**src/rtl/sico_play_stream_pkg.sv**
```systemverilog
// Shared types and constants for the co-simulation player stream stage.
package SiCoStreamPkg;

  // Filter FSM states: IDLE waits for a change, SETTLE waits for it to hold.
  typedef enum logic {
    IDLE   = 1'b0,
    SETTLE = 1'b1
  } state_e;

  // Dropped-value counter width and its saturation point.
  localparam int DROP_CNT_W = 16;
  localparam logic [DROP_CNT_W-1:0] DROP_CNT_MAX = '1;

  // Saturating increment for the drop counter.
  function automatic logic [DROP_CNT_W-1:0] sat_inc(input logic [DROP_CNT_W-1:0] c);
    return (c == DROP_CNT_MAX) ? c : c + 1'b1;
  endfunction

endpackage

```
**src/rtl/sico_stream_fifo.sv**
```systemverilog
// Register-array FIFO with extra-MSB pointers to tell full from empty.
// A push while full is ignored here; the caller decides what a drop means.
module sico_stream_fifo #(
  parameter int WIDTH = 1,
  parameter int DEPTH = 4
) (
  input  logic             clk,
  input  logic             rst,
  input  logic             push,
  input  logic [WIDTH-1:0] wdata,
  output logic             full,
  input  logic             pop,
  output logic             empty,
  output logic [WIDTH-1:0] head
);

  localparam int AW = $clog2(DEPTH);
  localparam int PW = AW + 1;

  logic [DEPTH-1:0][WIDTH-1:0] mem;
  logic [PW-1:0]               wr_ptr;
  logic [PW-1:0]               rd_ptr;
  logic                        do_push;
  logic                        do_pop;

  // Full when indices match but wrap bits differ.
  assign full    = (wr_ptr[AW] != rd_ptr[AW]) && (wr_ptr[AW-1:0] == rd_ptr[AW-1:0]);
  assign empty   = (wr_ptr == rd_ptr);
  assign head    = mem[rd_ptr[AW-1:0]];
  // Fullness is the pre-pop view, so a push to a full FIFO never sneaks in
  // behind a same-cycle pop.
  assign do_push = push & ~full;
  assign do_pop  = pop & ~empty;

  // Storage and pointers; storage is cleared so the head reads 0 after reset.
  always_ff @(posedge clk) begin
    if (rst) begin
      mem    <= '0;
      wr_ptr <= '0;
      rd_ptr <= '0;
    end else begin
      if (do_push) begin
        mem[wr_ptr[AW-1:0]] <= wdata;
        wr_ptr              <= wr_ptr + PW'(1);
      end
      if (do_pop) begin
        rd_ptr <= rd_ptr + PW'(1);
      end
    end
  end

endmodule

```
**src/rtl/sico_play_stream.sv**
```systemverilog
// Samples an unclocked player value into clk_i, rejects transitional glitches
// and emits each settled change as one beat through a small FIFO.
// Optional feature macro: SICO_PLAY_STREAM_DROPCNT_EN builds the 16-bit
// saturating drop counter; without it drop_cnt_o is tied to zero.
module sico_play_stream
  import SiCoStreamPkg::*;
#(
  parameter int               WIDTH         = 1,
  parameter int               SYNC_STAGES   = 2,
  parameter int               STABLE_CYCLES = 2,
  parameter int               DEPTH         = 4,
  parameter logic [WIDTH-1:0] RST_VAL       = {WIDTH{1'b0}}
) (
  input  logic                  clk_i,
  input  logic                  rst_i,
  input  logic [WIDTH-1:0]      val_i,
  output logic [WIDTH-1:0]      data_o,
  output logic                  valid_o,
  input  logic                  ready_i,
  output logic                  overflow_o,
  output logic [DROP_CNT_W-1:0] drop_cnt_o
);

  // Counter only needs to reach STABLE_CYCLES-1.
  localparam int            CW       = (STABLE_CYCLES > 1) ? $clog2(STABLE_CYCLES) : 1;
  localparam logic [CW-1:0] CNT_LAST = CW'(STABLE_CYCLES - 1);
  localparam logic [CW-1:0] CNT_ONE  = CW'(1);

  logic [SYNC_STAGES-1:0][WIDTH-1:0] sync_q;
  logic [WIDTH-1:0]                  synced;

  state_e           state, state_nx;
  logic [WIDTH-1:0] last, last_nx;
  logic [WIDTH-1:0] cand, cand_nx;
  logic [CW-1:0]    cnt, cnt_nx;
  logic             push_req;
  logic [WIDTH-1:0] push_val;

  logic             fifo_full;
  logic             fifo_empty;
  logic             drop;
  logic             overflow_q;

  // Synchronizer shift chain; the last flop is the only one the FSM looks at.
  always_ff @(posedge clk_i) begin
    if (rst_i) sync_q <= '0;
    else       sync_q <= {sync_q[SYNC_STAGES-2:0], val_i};
  end

  assign synced = sync_q[SYNC_STAGES-1];

  // FSM state register.
  always_ff @(posedge clk_i) begin
    if (rst_i) state <= IDLE;
    else       state <= state_nx;
  end

  // FSM next-state logic.
  always_comb begin
    state_nx = state;
    case (state)
      IDLE: begin
        // With single-cycle stability a change is taken straight from IDLE.
        if ((synced != last) && (STABLE_CYCLES > 1)) state_nx = SETTLE;
      end
      SETTLE: begin
        if (synced == cand) begin
          if (cnt == CNT_LAST) state_nx = IDLE;
        end else if (synced == last) begin
          state_nx = IDLE;
        end
      end
      default: state_nx = IDLE;
    endcase
  end

  // FSM outputs: push request and next values of last/cand/cnt.
  always_comb begin
    push_req = 1'b0;
    push_val = cand;
    last_nx  = last;
    cand_nx  = cand;
    cnt_nx   = cnt;
    case (state)
      IDLE: begin
        if (synced != last) begin
          if (STABLE_CYCLES == 1) begin
            push_req = 1'b1;
            push_val = synced;
            last_nx  = synced;
          end else begin
            cand_nx = synced;
            cnt_nx  = CNT_ONE;
          end
        end
      end
      SETTLE: begin
        if (synced == cand) begin
          if (cnt == CNT_LAST) begin
            push_req = 1'b1;
            push_val = cand;
            // last moves even if the FIFO drops the value: no retry.
            last_nx  = cand;
          end else begin
            cnt_nx = cnt + CNT_ONE;
          end
        end else if (synced != last) begin
          // Moved to a third value: restart settling on it.
          cand_nx = synced;
          cnt_nx  = CNT_ONE;
        end
      end
      default: ;
    endcase
  end

  // Filter datapath registers.
  always_ff @(posedge clk_i) begin
    if (rst_i) begin
      last <= RST_VAL;
      cand <= '0;
      cnt  <= '0;
    end else begin
      last <= last_nx;
      cand <= cand_nx;
      cnt  <= cnt_nx;
    end
  end

  sico_stream_fifo #(
    .WIDTH (WIDTH),
    .DEPTH (DEPTH)
  ) u_fifo (
    .clk   (clk_i),
    .rst   (rst_i),
    .push  (push_req),
    .wdata (push_val),
    .full  (fifo_full),
    .pop   (valid_o & ready_i),
    .empty (fifo_empty),
    .head  (data_o)
  );

  assign valid_o = ~fifo_empty;
  assign drop    = push_req & fifo_full;

  // Sticky overflow flag.
  always_ff @(posedge clk_i) begin
    if (rst_i)     overflow_q <= 1'b0;
    else if (drop) overflow_q <= 1'b1;
  end

  assign overflow_o = overflow_q;

`ifdef SICO_PLAY_STREAM_DROPCNT_EN
  logic [DROP_CNT_W-1:0] drop_cnt;

  // Saturating count of dropped values.
  always_ff @(posedge clk_i) begin
    if (rst_i)     drop_cnt <= '0;
    else if (drop) drop_cnt <= sat_inc(drop_cnt);
  end

  assign drop_cnt_o = drop_cnt;
`else
  assign drop_cnt_o = '0;
`endif

endmodule

```
**config.mk**
```make
export PLATFORM = ihp-sg13g2
export DESIGN_NAME = sico_play_stream
export DESIGN_NICKNAME = d
export VERILOG_FILES = /design/src/rtl/sico_play_stream_pkg.sv /design/src/rtl/sico_stream_fifo.sv /design/src/rtl/sico_play_stream.sv
export SDC_FILE = /design/constraint.sdc
export NUM_CORES = 1
export LEC_CHECK = 0
export BUFFER_PORTS_ARGS = -buffer_cell sg13g2_buf_4
export CAP_MARGIN = 40
export CORE_AREA = 20 20 83 86
export CTS_BUF_LIST = sg13g2_buf_16
export DETAILED_ROUTE_END_ITERATION = 6
export DIE_AREA = 0 0 103 106
export HOLD_SLACK_MARGIN = 0.03
export PLACE_DENSITY = 0.71
export SKIP_CTS_REPAIR_TIMING = 1
export SLEW_MARGIN = 20
export SYNTH_ARGS = -nofsm -noshare
export SYNTH_HDL_FRONTEND = slang
export SYNTH_SLANG_ARGS = --single-unit
```
**constraint.sdc**
```tcl
create_clock -name clk_i -period 1.5 [get_ports clk_i]
set_input_delay 0.3 -clock clk_i [delete_from_list [all_inputs] [get_ports clk_i]]
set_output_delay 0.3 -clock clk_i [all_outputs]
set_load 0.01 [all_outputs]
```
==> out/metrics.csv, run 1 <==
stage;metric;value;unit
outcome;status;finished clean;
die;core area;3774;um2
timing;minimum clock period after layout;1.225;ns
grt;initial antenna violation count;0;
critical_path;CP arrival;0.93;ns
synthesis;Yosys warning total;1;
critical_path;FF-to-FF path depth;4;
final_layout;non-filler cells, final;140;
critical_path;cells along the critical path;xor2_1, nor3_2, inv_1, buf_4;
job;max cap viols;0;
timing;Final TNS setup;0;ns
clock_tree;CTS clk-pin slew, worst paths;0.02;ns
grt;GR peak layer;Metal2;
placement;Port Buffers;6;
worst_hold_path;WHS Path Cells;1;
placement;routability congestion estimate;0.5213;
critical_path;CP endpoint kind;output port;
final_layout;most frequent cells in the layout;dfrbpq_1, tiehi, tielo, nor2b_1, a21oi_1;
synthesis;Post-Syn Area;1858;um2
synthesis;Synth area leaders;dfrbpq_1, buf_1, a21oi_1, mux2_1, nor2b_1;
drt;Metal3 WL post-DR;1135;um
synthesis;Yosys reg bits;17;
drt;vias;714;
timing;RSZ-0062 raised after global routing;false;
timing;Fin. Hold Viols;0;
final_layout;share of cells above drive strength 1;10.71;%
critical_path;slowest CP cell;dfrbpq_1;
clock_tree;clock buffer count from CTS;5;
critical_path;Buf+Inv Stages, Crit Path;2;
timing;post-route clock skew;0.002239;ns
die;# IOs;23;
power_and_ir_drop;peak supply drop;0.004594;V
power_and_ir_drop;power density over the cells;599.6;nW/um2
synthesis;Yosys top cell by area;dfrbpq_1;
power_and_ir_drop;total power;1345;uW
drt;Final ANT Viol Nets;0;
critical_path;critical path's top delay family;flip-flops;
grt;GR Util All Layers;3.921;%
synthesis;post-synthesis cell type count;27;
drt;drt total wl;2782;um
die;starting density of the core;49.23;%
critical_path;CP max stage delay;0.27;ns
power_and_ir_drop;leakage power;0.1062;uW
clock_tree;worst-skew pair later-pin latency;0.13;ns
drt;1st-iter DRT viols;27;
die;Die Wd;103;um
grt;largest net degree at the start of global routing;9;
die;Die Y;106;um
drt;DRC viols;0;
clock_tree;H-tree depth;2;
timing;Max Slew Vio Count;0;
timing;worst-margin pin slew;0.1964;ns
grt;Metal3 usage;5.563;%
grt;global route total overflow;0;
timing;Peak Freq;816.3;MHz
drt;TritonRoute pass-1 iters;4;
clock_tree;CTS tree;built;
placement;DP Cell Count;132;
worst_hold_path;worst min path class;reg2reg;
synthesis;Top FF cell, synth;dfrbpq_1;
critical_path;Worst EP required;1.20;ns
die;die area;10920;um2
timing;setup violators final;0;
critical_path;Max FO, Critical Path;7;
drt;routed wire length on Metal4;55;um
critical_path;Crit path depth;4;
die;# rows;16;
clock_tree;clock sinks;17;
final_layout;Final nets;143;
final_layout;n_diodes;0;
final_layout;number of fill cells;213;
drt;mean number of vias per cell;5.100;
clock_tree;clock buffer depth;2;
grt;first-pass GRT wire length;4327;um
timing;Slew HR;92.17;%
die;TAP cells;0;
synthesis;post-synth top area share;44.82;%
grt;Metal2 Use GR;10.94;%
critical_path;Startpoint Class;flop;
grt;Metal4 GRT Util;0;%
drt;wire length per cell;19.87;um
timing;max-fanout violation count;0;
grt;vias in the first global route;731;
drt;Metal2 Wirelength;1591;um
synthesis;syn_area_per_cell;16.44;um2
final_layout;area grow syn2layout;20.70;%
synthesis;register area share after synthesis;44.82;%
clock_tree;CTS Root Cell;buf_16;
critical_path;Setup CP Type;reg2out;
synthesis;Syn Inst Count;113;
timing;fin crit share;81.67;%
placement;DP HPWL;2194;um
[flip-flops by register name (all words and copies together) (netlist names)]
register,cells
u_fifo.mem,4
u_fifo.wr_ptr,3
sync_q,1
cnt,1
synced,1
state,1
u_fifo.rd_ptr,3
cand,1
last,1
overflow_o,1
[layout make-up]
type	count	area, um2	area share [%]
Multi-Input combinational cell	69	798.3	35.60
Clock buffer	5	226.8	10.11
Sequential cell	17	832.8	37.14
Inverter	5	27.22	1.214
Clock inverter	3	16.33	0.7282
Timing Repair Buffer	8	101.6	4.531
Tie cell	33	239.5	10.68
[worst register-to-register path, stage by stage (launching register included)]
cell and delay, ns:
dfrbpq_1 0.27, xor2_1 0.21, nor3_2 0.11, nor3_1 0.19
mux2_1 0.20
[per-layer routing]
metal   vias to the layer above  share of wire, %
Metal1                      399                 -
Metal2                      306                57
Metal3                        9                41
Metal4                        0               2.0
Metal5                        -                 0
[power by group]
group,switching (uW),internal (uW)
logic,33.7,20.7
registers,9.70,628
clock network,162,490
total,206,1140
[cell families after synthesis]
family	count (synthesis)	synth area share, %
xor+xnor	7	5.469
mux	8	9.082
flops	17	44.82
buf+inv	25	11.43
compound gates	16	8.008
other cells	2	0.7813
simple gates	38	20.41
[metrics by stage]
step / instance area (um2) / hold slack (ns) / setup slack [ns] / utilization [%]
finish: 2243 / 0.2583 / 0.2750 / 59.42
CTS: 2243 / 0.2609 / 0.2618 / 59.42
global placement: 1999 / 0.2527 / 0.4323 / 52.98
global route: 2243 / 0.2670 / 0.2024 / 59.42
floorplan: 2083 / 0.2464 / 0.5279 / -
detailed placement: 1999 / 0.2535 / 0.3945 / 52.98
[synthesized netlist by cell type (2+ instances only)]
master	number
inv_1	5
nor2_1	5
mux2_2	2
nor3_1	2
or4_1	2
nand4_1	3
nand3b_1	3
nand2_1	3
dfrbpq_1	17
nand2b_1	3
nor3_2	2
o21ai_1	5
mux2_1	5
buf_8	2
nor2b_1	10
xnor2_1	4
buf_1	17
nand3_1	3
a21oi_1	10
xor2_1	3
[final timing paths]
| check | start | end | slack [ns] |
|---|---|---|---|
| setup / recovery | u_fifo.rd_ptr[0] | valid_o | 0.27 |
| hold / removal | sync_q[0] | synced | 0.26 |
| setup reg to reg | u_fifo.rd_ptr[0] | u_fifo.mem[3] | 0.39 |
| hold reg to reg | sync_q[0] | synced | 0.26 |
No activity file was read; power rests on OpenSTA's default activity.
==> run 2: changes to the inputs <==
PLACE_DENSITY = 0.74   (was 0.71)
clock period = 1.1 ns   (was 1.5 ns; I/O delays follow)
==> out/metrics.csv, run 2 (synthesized netlist as in run 1, its figures left out) <==
stage;metric;value;unit;change
outcome;status;finished clean;;
critical_path;worst r2r src;u_fifo.rd_ptr[1];;
placement;Port Buffers;6;;unchanged
timing;Max Slew Vio Count;0;;unchanged
worst_hold_path;WHS Path Cells;2;;+1
die;starting density of the core;49.23;%;unchanged
clock_tree;H-tree depth;2;;unchanged
critical_path;Buf+Inv Stages, Crit Path;2;;unchanged
power_and_ir_drop;Power Internal;1556;uW;+37%
critical_path;Setup CP Type;reg2out;;
grt;GR Util All Layers;3.882;%;-0.039 points
job;max cap viols;0;;unchanged
power_and_ir_drop;peak supply drop;0.007077;V;+54%
final_layout;Final nets;150;;+4.9%
critical_path;CP max stage delay;0.22;ns;-0.05 ns
final_layout;commonest non-fill, non-tap cell in the layout;tiehi;;
drt;DRC viols;0;;unchanged
drt;wire length per cell;19.00;um;-4.4%
critical_path;Max FO, Critical Path;5;;-2
critical_path;Startpoint Class;flop;;
power_and_ir_drop;switch share;15.23;%;-0.060 points
timing;Final TNS setup;0;ns;unchanged
grt;initial antenna violation count;0;;unchanged
final_layout;n_diodes;0;;unchanged
critical_path;CP endpoint kind;output port;;
power_and_ir_drop;Reg power frac;47.2;%;-0.2 points
drt;Final ANT Viol Nets;0;;unchanged
power_and_ir_drop;clock network power share;48.4;%;about the same
die;# rows;16;;unchanged
die;Die Wd;103;um;unchanged
final_layout;number of fill cells;201;;-5.6%
timing;Fin. Hold Viols;0;;unchanged
placement;DP HPWL;2231;um;+1.7%
final_layout;biggest regs;u_fifo.mem (4), u_fifo.rd_ptr (3), u_fifo.wr_ptr (3);;
grt;first-pass GRT wire length;4413;um;+2.0%
power_and_ir_drop;power density over the cells;794.6;nW/um2;+33%
final_layout;area grow syn2layout;24.32;%;
placement;placed cell areas;2036;um2;+1.8%
timing;Peak Freq;946.1;MHz;
critical_path;critical path's top delay family;flip-flops;;
die;core area;3774;um2;unchanged
timing;post-route clock skew;0.001976;ns;-0.0002629 ns
critical_path;slowest CP cell;dfrbpq_1;;
timing;worst-margin pin slew;0.2015;ns;+0.005071 ns
final_layout;max reg flops;4;;unchanged
final_layout;Multi-input gate area;805.6;um2;+0.91%
timing;Hold WS;0.2387;ns;-0.01959 ns
final_layout;sequential cell area;834.6;um2;+0.22%
worst_hold_path;Hold Path Sink;sync_q[0];;
timing;fin crit share;96.09;%;
clock_tree;worst-skew pair later-pin latency;0.13;ns;about the same
critical_path;Worst EP required;0.88;ns;-0.32 ns
timing;max-fanout violation count;0;;unchanged
timing;Slew HR;91.97;%;-0.20 points
drt;drt total wl;2793;um;+0.40%
clock_tree;CTS tree;built;;
die;die area;10920;um2;unchanged
final_layout;Util after Layout;61.20;%;+1.8 points
clock_tree;clock buffer depth;2;;unchanged
final_layout;most frequent cells in the layout;tiehi, tielo, dfrbpq_1, nor2b_1, a21oi_1;;
critical_path;FF-to-FF path depth;5;;+1
drt;mean number of vias per cell;4.959;;-2.8%
critical_path;cells along the critical path;xor2_1, nor3_2, inv_1, buf_4;;
critical_path;setup slack, reg-to-reg;0.05;ns;-0.34 ns
power_and_ir_drop;leakage power;0.1041;uW;-1.9%
grt;global route total overflow;0;;unchanged
clock_tree;CTS Root Cell;buf_16;;
timing;setup violators final;0;;unchanged
final_layout;largest register by flop count;u_fifo.mem;;
power_and_ir_drop;Switching Power;279.6;uW;+36%
critical_path;r2r endpoint;u_fifo.mem[0];;
worst_hold_path;worst min path class;in2reg;;
clock_tree;clock sinks;17;;unchanged
placement;routability congestion estimate;0.5363;;+2.9%
die;Die Y;106;um;unchanged
die;# IOs;23;;unchanged
die;TAP cells;0;;unchanged
drt;1st-iter DRT viols;35;;+30%
clock_tree;CTS clk-pin slew, worst paths;0.02;ns;about the same
grt;vias in the first global route;744;;+1.8%
worst_hold_path;HP Start;val_i;;
drt;vias;729;;+2.1%
power_and_ir_drop;Logic pwr share;4.5;%;+0.4 points
critical_path;CP arrival;0.84;ns;-0.09 ns
final_layout;share of cells above drive strength 1;12.24;%;+1.5 points
drt;TritonRoute pass-1 iters;4;;unchanged
timing;minimum clock period after layout;1.057;ns;
grt;largest net degree at the start of global routing;9;;unchanged
timing;RSZ-0062 raised after global routing;false;;
clock_tree;clock buffer count from CTS;5;;unchanged
final_layout;Final Cell Area;2310;um2;+3.0%
==> run 2: cell types whose count changed in the layout (fill, tap and decap cells not counted) <==
cell,change
buf_1,+6
buf_4,+1
dfrbpq_1,-1
dfrbpq_2,+1
nor3_1,-1
nor3_2,+1
==> run 2: final cells by class <==
type | instances | area share [%]
Sequential cell | 17 | 36.14
Multi-Input combinational cell | 69 | 34.88
Tie cell | 33 | 10.37
Clock buffer | 5 | 9.819
Timing Repair Buffer | 15 | 6.913
Inverter | 5 | 1.178
Clock inverter | 3 | 0.7070
==> run 2: how the worst max path moves through the flow <==
stage	slack [ns]	depth (start not counted)	start	end
6_report	0.04	4	u_fifo.rd_ptr[1]	valid_o
5_1_grt	0.0005	4	u_fifo.rd_ptr[1]	valid_o
4_1_cts	0.05	4	u_fifo.wr_ptr[2]	valid_o
3_5_place_dp	0.09	4	cand	u_fifo.mem[0]
3_3_place_gp	0.11	4	cand	u_fifo.wr_ptr[2]
2_1_floorplan	0.13	4	synced	u_fifo.mem[3]
==> run 2: per-stage QoR <==
stage / instances / power, uW / setup slack, ns
global route: 147 / 1888 / 0.0005184
global placement: 137 / 945.3 / 0.1087
CTS: 145 / 1844 / 0.04841
floorplan: 144 / 942.1 / 0.1279
detailed placement: 137 / 947.6 / 0.09414
finish: 147 / 1835 / 0.04298
==> run 2: power groups by stage <==
stage	logic [uW]	clock network [uW]	registers, uW
CTS	76.7	901	865
floorplan	72.4	0	870
global placement	74.8	0	871
finish	81.7	888	866
global route	92.8	928	867
detailed placement	76.5	0	871
==> run 2: routing by layer <==
metal | up-vias | wire (um) | GRT usage, %
Metal4 | 0 | 23 | 0
Metal2 | 304 | 1613 | 10.34
Metal3 | 10 | 1157 | 5.859
Metal1 | 415 | - | -
Metal5 | - | 0 | 0
==> run 2: worst register-to-register path: cells and delay by family, from the launching register on <==
family | cells | stage delay (ns)
AND/OR/NAND/NOR | 2 | 0.32
flip-flops | 1 | 0.22
multiplexers | 1 | 0.16
XOR/XNOR | 1 | 0.14
buffers and inverters | 1 | 0.09
==> run 3: changes to the inputs <==
GPL_TIMING_DRIVEN = 0   (was not set)
==> out/metrics.csv, run 3 (synthesized netlist as in run 1, its figures left out) <==
stage;metric;value;unit;change
clock_tree;H-tree depth;2;;unchanged
die;# IOs;23;;unchanged
outcome;status;finished clean;;
timing;setup ws final;0.04393;ns;+0.0009508 ns
critical_path;worst r2r src;cand;;
critical_path;Max FO, Critical Path;7;;+2
critical_path;CP Capture Point;valid_o;;
timing;post-route clock skew;0.0003361;ns;-0.001640 ns
final_layout;largest register by flop count;u_fifo.mem;;
final_layout;commonest non-fill, non-tap cell in the layout;buf_1;;
final_layout;share of cells above drive strength 1;12.96;%;+0.72 points
critical_path;Worst EP required;0.88;ns;about the same
die;Die Y;106;um;unchanged
drt;wire length per cell;18.69;um;-1.7%
die;die area;10920;um2;unchanged
grt;first-pass GRT wire length;4780;um;+8.3%
drt;drt total wl;3027;um;+8.4%
critical_path;CP max stage delay;0.18;ns;-0.04 ns
die;TAP cells;0;;unchanged
timing;Slew HR;91.41;%;-0.56 points
job;max cap viols;0;;unchanged
drt;vias;788;;+8.1%
critical_path;critical path's top delay family;buffers and inverters;;
timing;worst-margin pin slew;0.2155;ns;+0.01405 ns
grt;initial antenna violation count;0;;unchanged
placement;Setup WS pre-CTS;0.001402;ns;-0.09274 ns
drt;DRC viols;0;;unchanged
die;starting density of the core;49.23;%;unchanged
final_layout;biggest regs;u_fifo.mem (4), u_fifo.rd_ptr (3), u_fifo.wr_ptr (3);;
timing;fin crit share;96.01;%;about the same
timing;Hold WS;0.2410;ns;+0.002308 ns
power_and_ir_drop;leakage power;0.09856;uW;-5.3%
critical_path;Setup CP Type;reg2out;;
critical_path;Buf+Inv Stages, Crit Path;3;;+1
drt;mean number of vias per cell;4.864;;-1.9%
die;# rows;16;;unchanged
final_layout;most frequent cells in the layout;buf_1, tiehi, tielo, dfrbpq_1;;
power_and_ir_drop;peak supply drop;0.009839;V;+39%
grt;largest net degree at the start of global routing;9;;unchanged
critical_path;r2r endpoint;u_fifo.wr_ptr[2];;
final_layout;n_diodes;0;;unchanged
grt;global route total overflow;0;;unchanged
die;Die Wd;103;um;unchanged
critical_path;setup slack, reg-to-reg;0.06;ns;about the same
worst_hold_path;worst min path class;in2reg;;
critical_path;slowest CP cell;dfrbpq_1;;
critical_path;CP startpoint;u_fifo.rd_ptr[0];;
critical_path;CP endpoint kind;output port;;
drt;TritonRoute pass-1 iters;4;;unchanged
critical_path;CP arrival;0.84;ns;about the same
final_layout;Final nets;165;;+10%
timing;max-fanout violation count;0;;unchanged
timing;Max Slew Vio Count;0;;unchanged
final_layout;number of fill cells;195;;-3.0%
critical_path;Startpoint Class;flop;;
drt;1st-iter DRT viols;36;;+2.9%
placement;Port Buffers;6;;unchanged
timing;Peak Freq;946.9;MHz;about the same
clock_tree;CTS Root Cell;buf_16;;
drt;Final ANT Viol Nets;0;;unchanged
final_layout;max reg flops;4;;unchanged
critical_path;cells along the critical path;buf_8, xor2_1, nor3_2, inv_1, buf_4;;
timing;minimum clock period after layout;1.056;ns;-0.0009508 ns
timing;Final TNS setup;0;ns;unchanged
placement;routability congestion estimate;0.5358;;about the same
power_and_ir_drop;power density over the cells;757.3;nW/um2;-4.7%
die;core area;3774;um2;unchanged
clock_tree;worst-skew pair later-pin latency;0.13;ns;about the same
timing;setup violators final;0;;unchanged
placement;DP HPWL;2407;um;+7.9%
clock_tree;CTS clk-pin slew, worst paths;0.02;ns;about the same
worst_hold_path;WHS Path Cells;2;;unchanged
grt;GR Util All Layers;4.258;%;+0.38 points
clock_tree;CTS tree;built;;
critical_path;Crit path depth;5;;+1
clock_tree;clock buffer count from CTS;5;;unchanged
critical_path;FF-to-FF path depth;4;;-1
final_layout;area grow syn2layout;32.03;%;
clock_tree;clock buffer depth;2;;unchanged
timing;Fin. Hold Viols;0;;unchanged
clock_tree;clock sinks;17;;unchanged
grt;vias in the first global route;778;;+4.6%
run 3: stage by stage:
step	std cells	util, %	instance area [um2]	power, uW
final	162	65.00	2453	1858
after global routing	162	65.00	2453	1913
after CTS	160	64.33	2428	1864
after detailed placement	152	57.88	2185	963.3
after global placement	150	57.50	2170	959.2
after floorplan	144	-	2083	942.1
run 3: how the worst min path moves through the flow:
stage	startpoint	endpoint	slack, ns
finish	val_i	sync_q[0]	0.24
global route	val_i	sync_q[0]	0.24
detailed placement	sync_q[0]	synced	0.26
floorplan	sync_q[0]	synced	0.25
CTS	val_i	sync_q[0]	0.24
global placement	sync_q[0]	synced	0.25
run 3: final cells by class:
class / instances / area, um2 / area share, %
clock buffer: 5 / 226.8 / 9.246
timing repair buffer: 10 / 116.1 / 4.734
tie: 33 / 239.5 / 9.763
multi-input combinational: 69 / 805.6 / 32.84
clock inverter: 3 / 16.33 / 0.6657
inverter: 5 / 27.22 / 1.109
buffer: 20 / 185.1 / 7.544
sequential: 17 / 836.4 / 34.10
run 3: where the power goes:
group	internal, uW	switching (uW)	total [uW]
clock	668	223	892
combinational	44.2	53.2	97.5
sequential	857	11.2	868
total	1570	288	1860
run 3: layer usage:
layer	track usage, %	vias to the layer above	routed length [um]
Metal1	-	451	-
Metal2	11.72	323	1807
Metal3	6.090	14	1160
Metal4	0.09195	0	59
Metal5	0	-	0
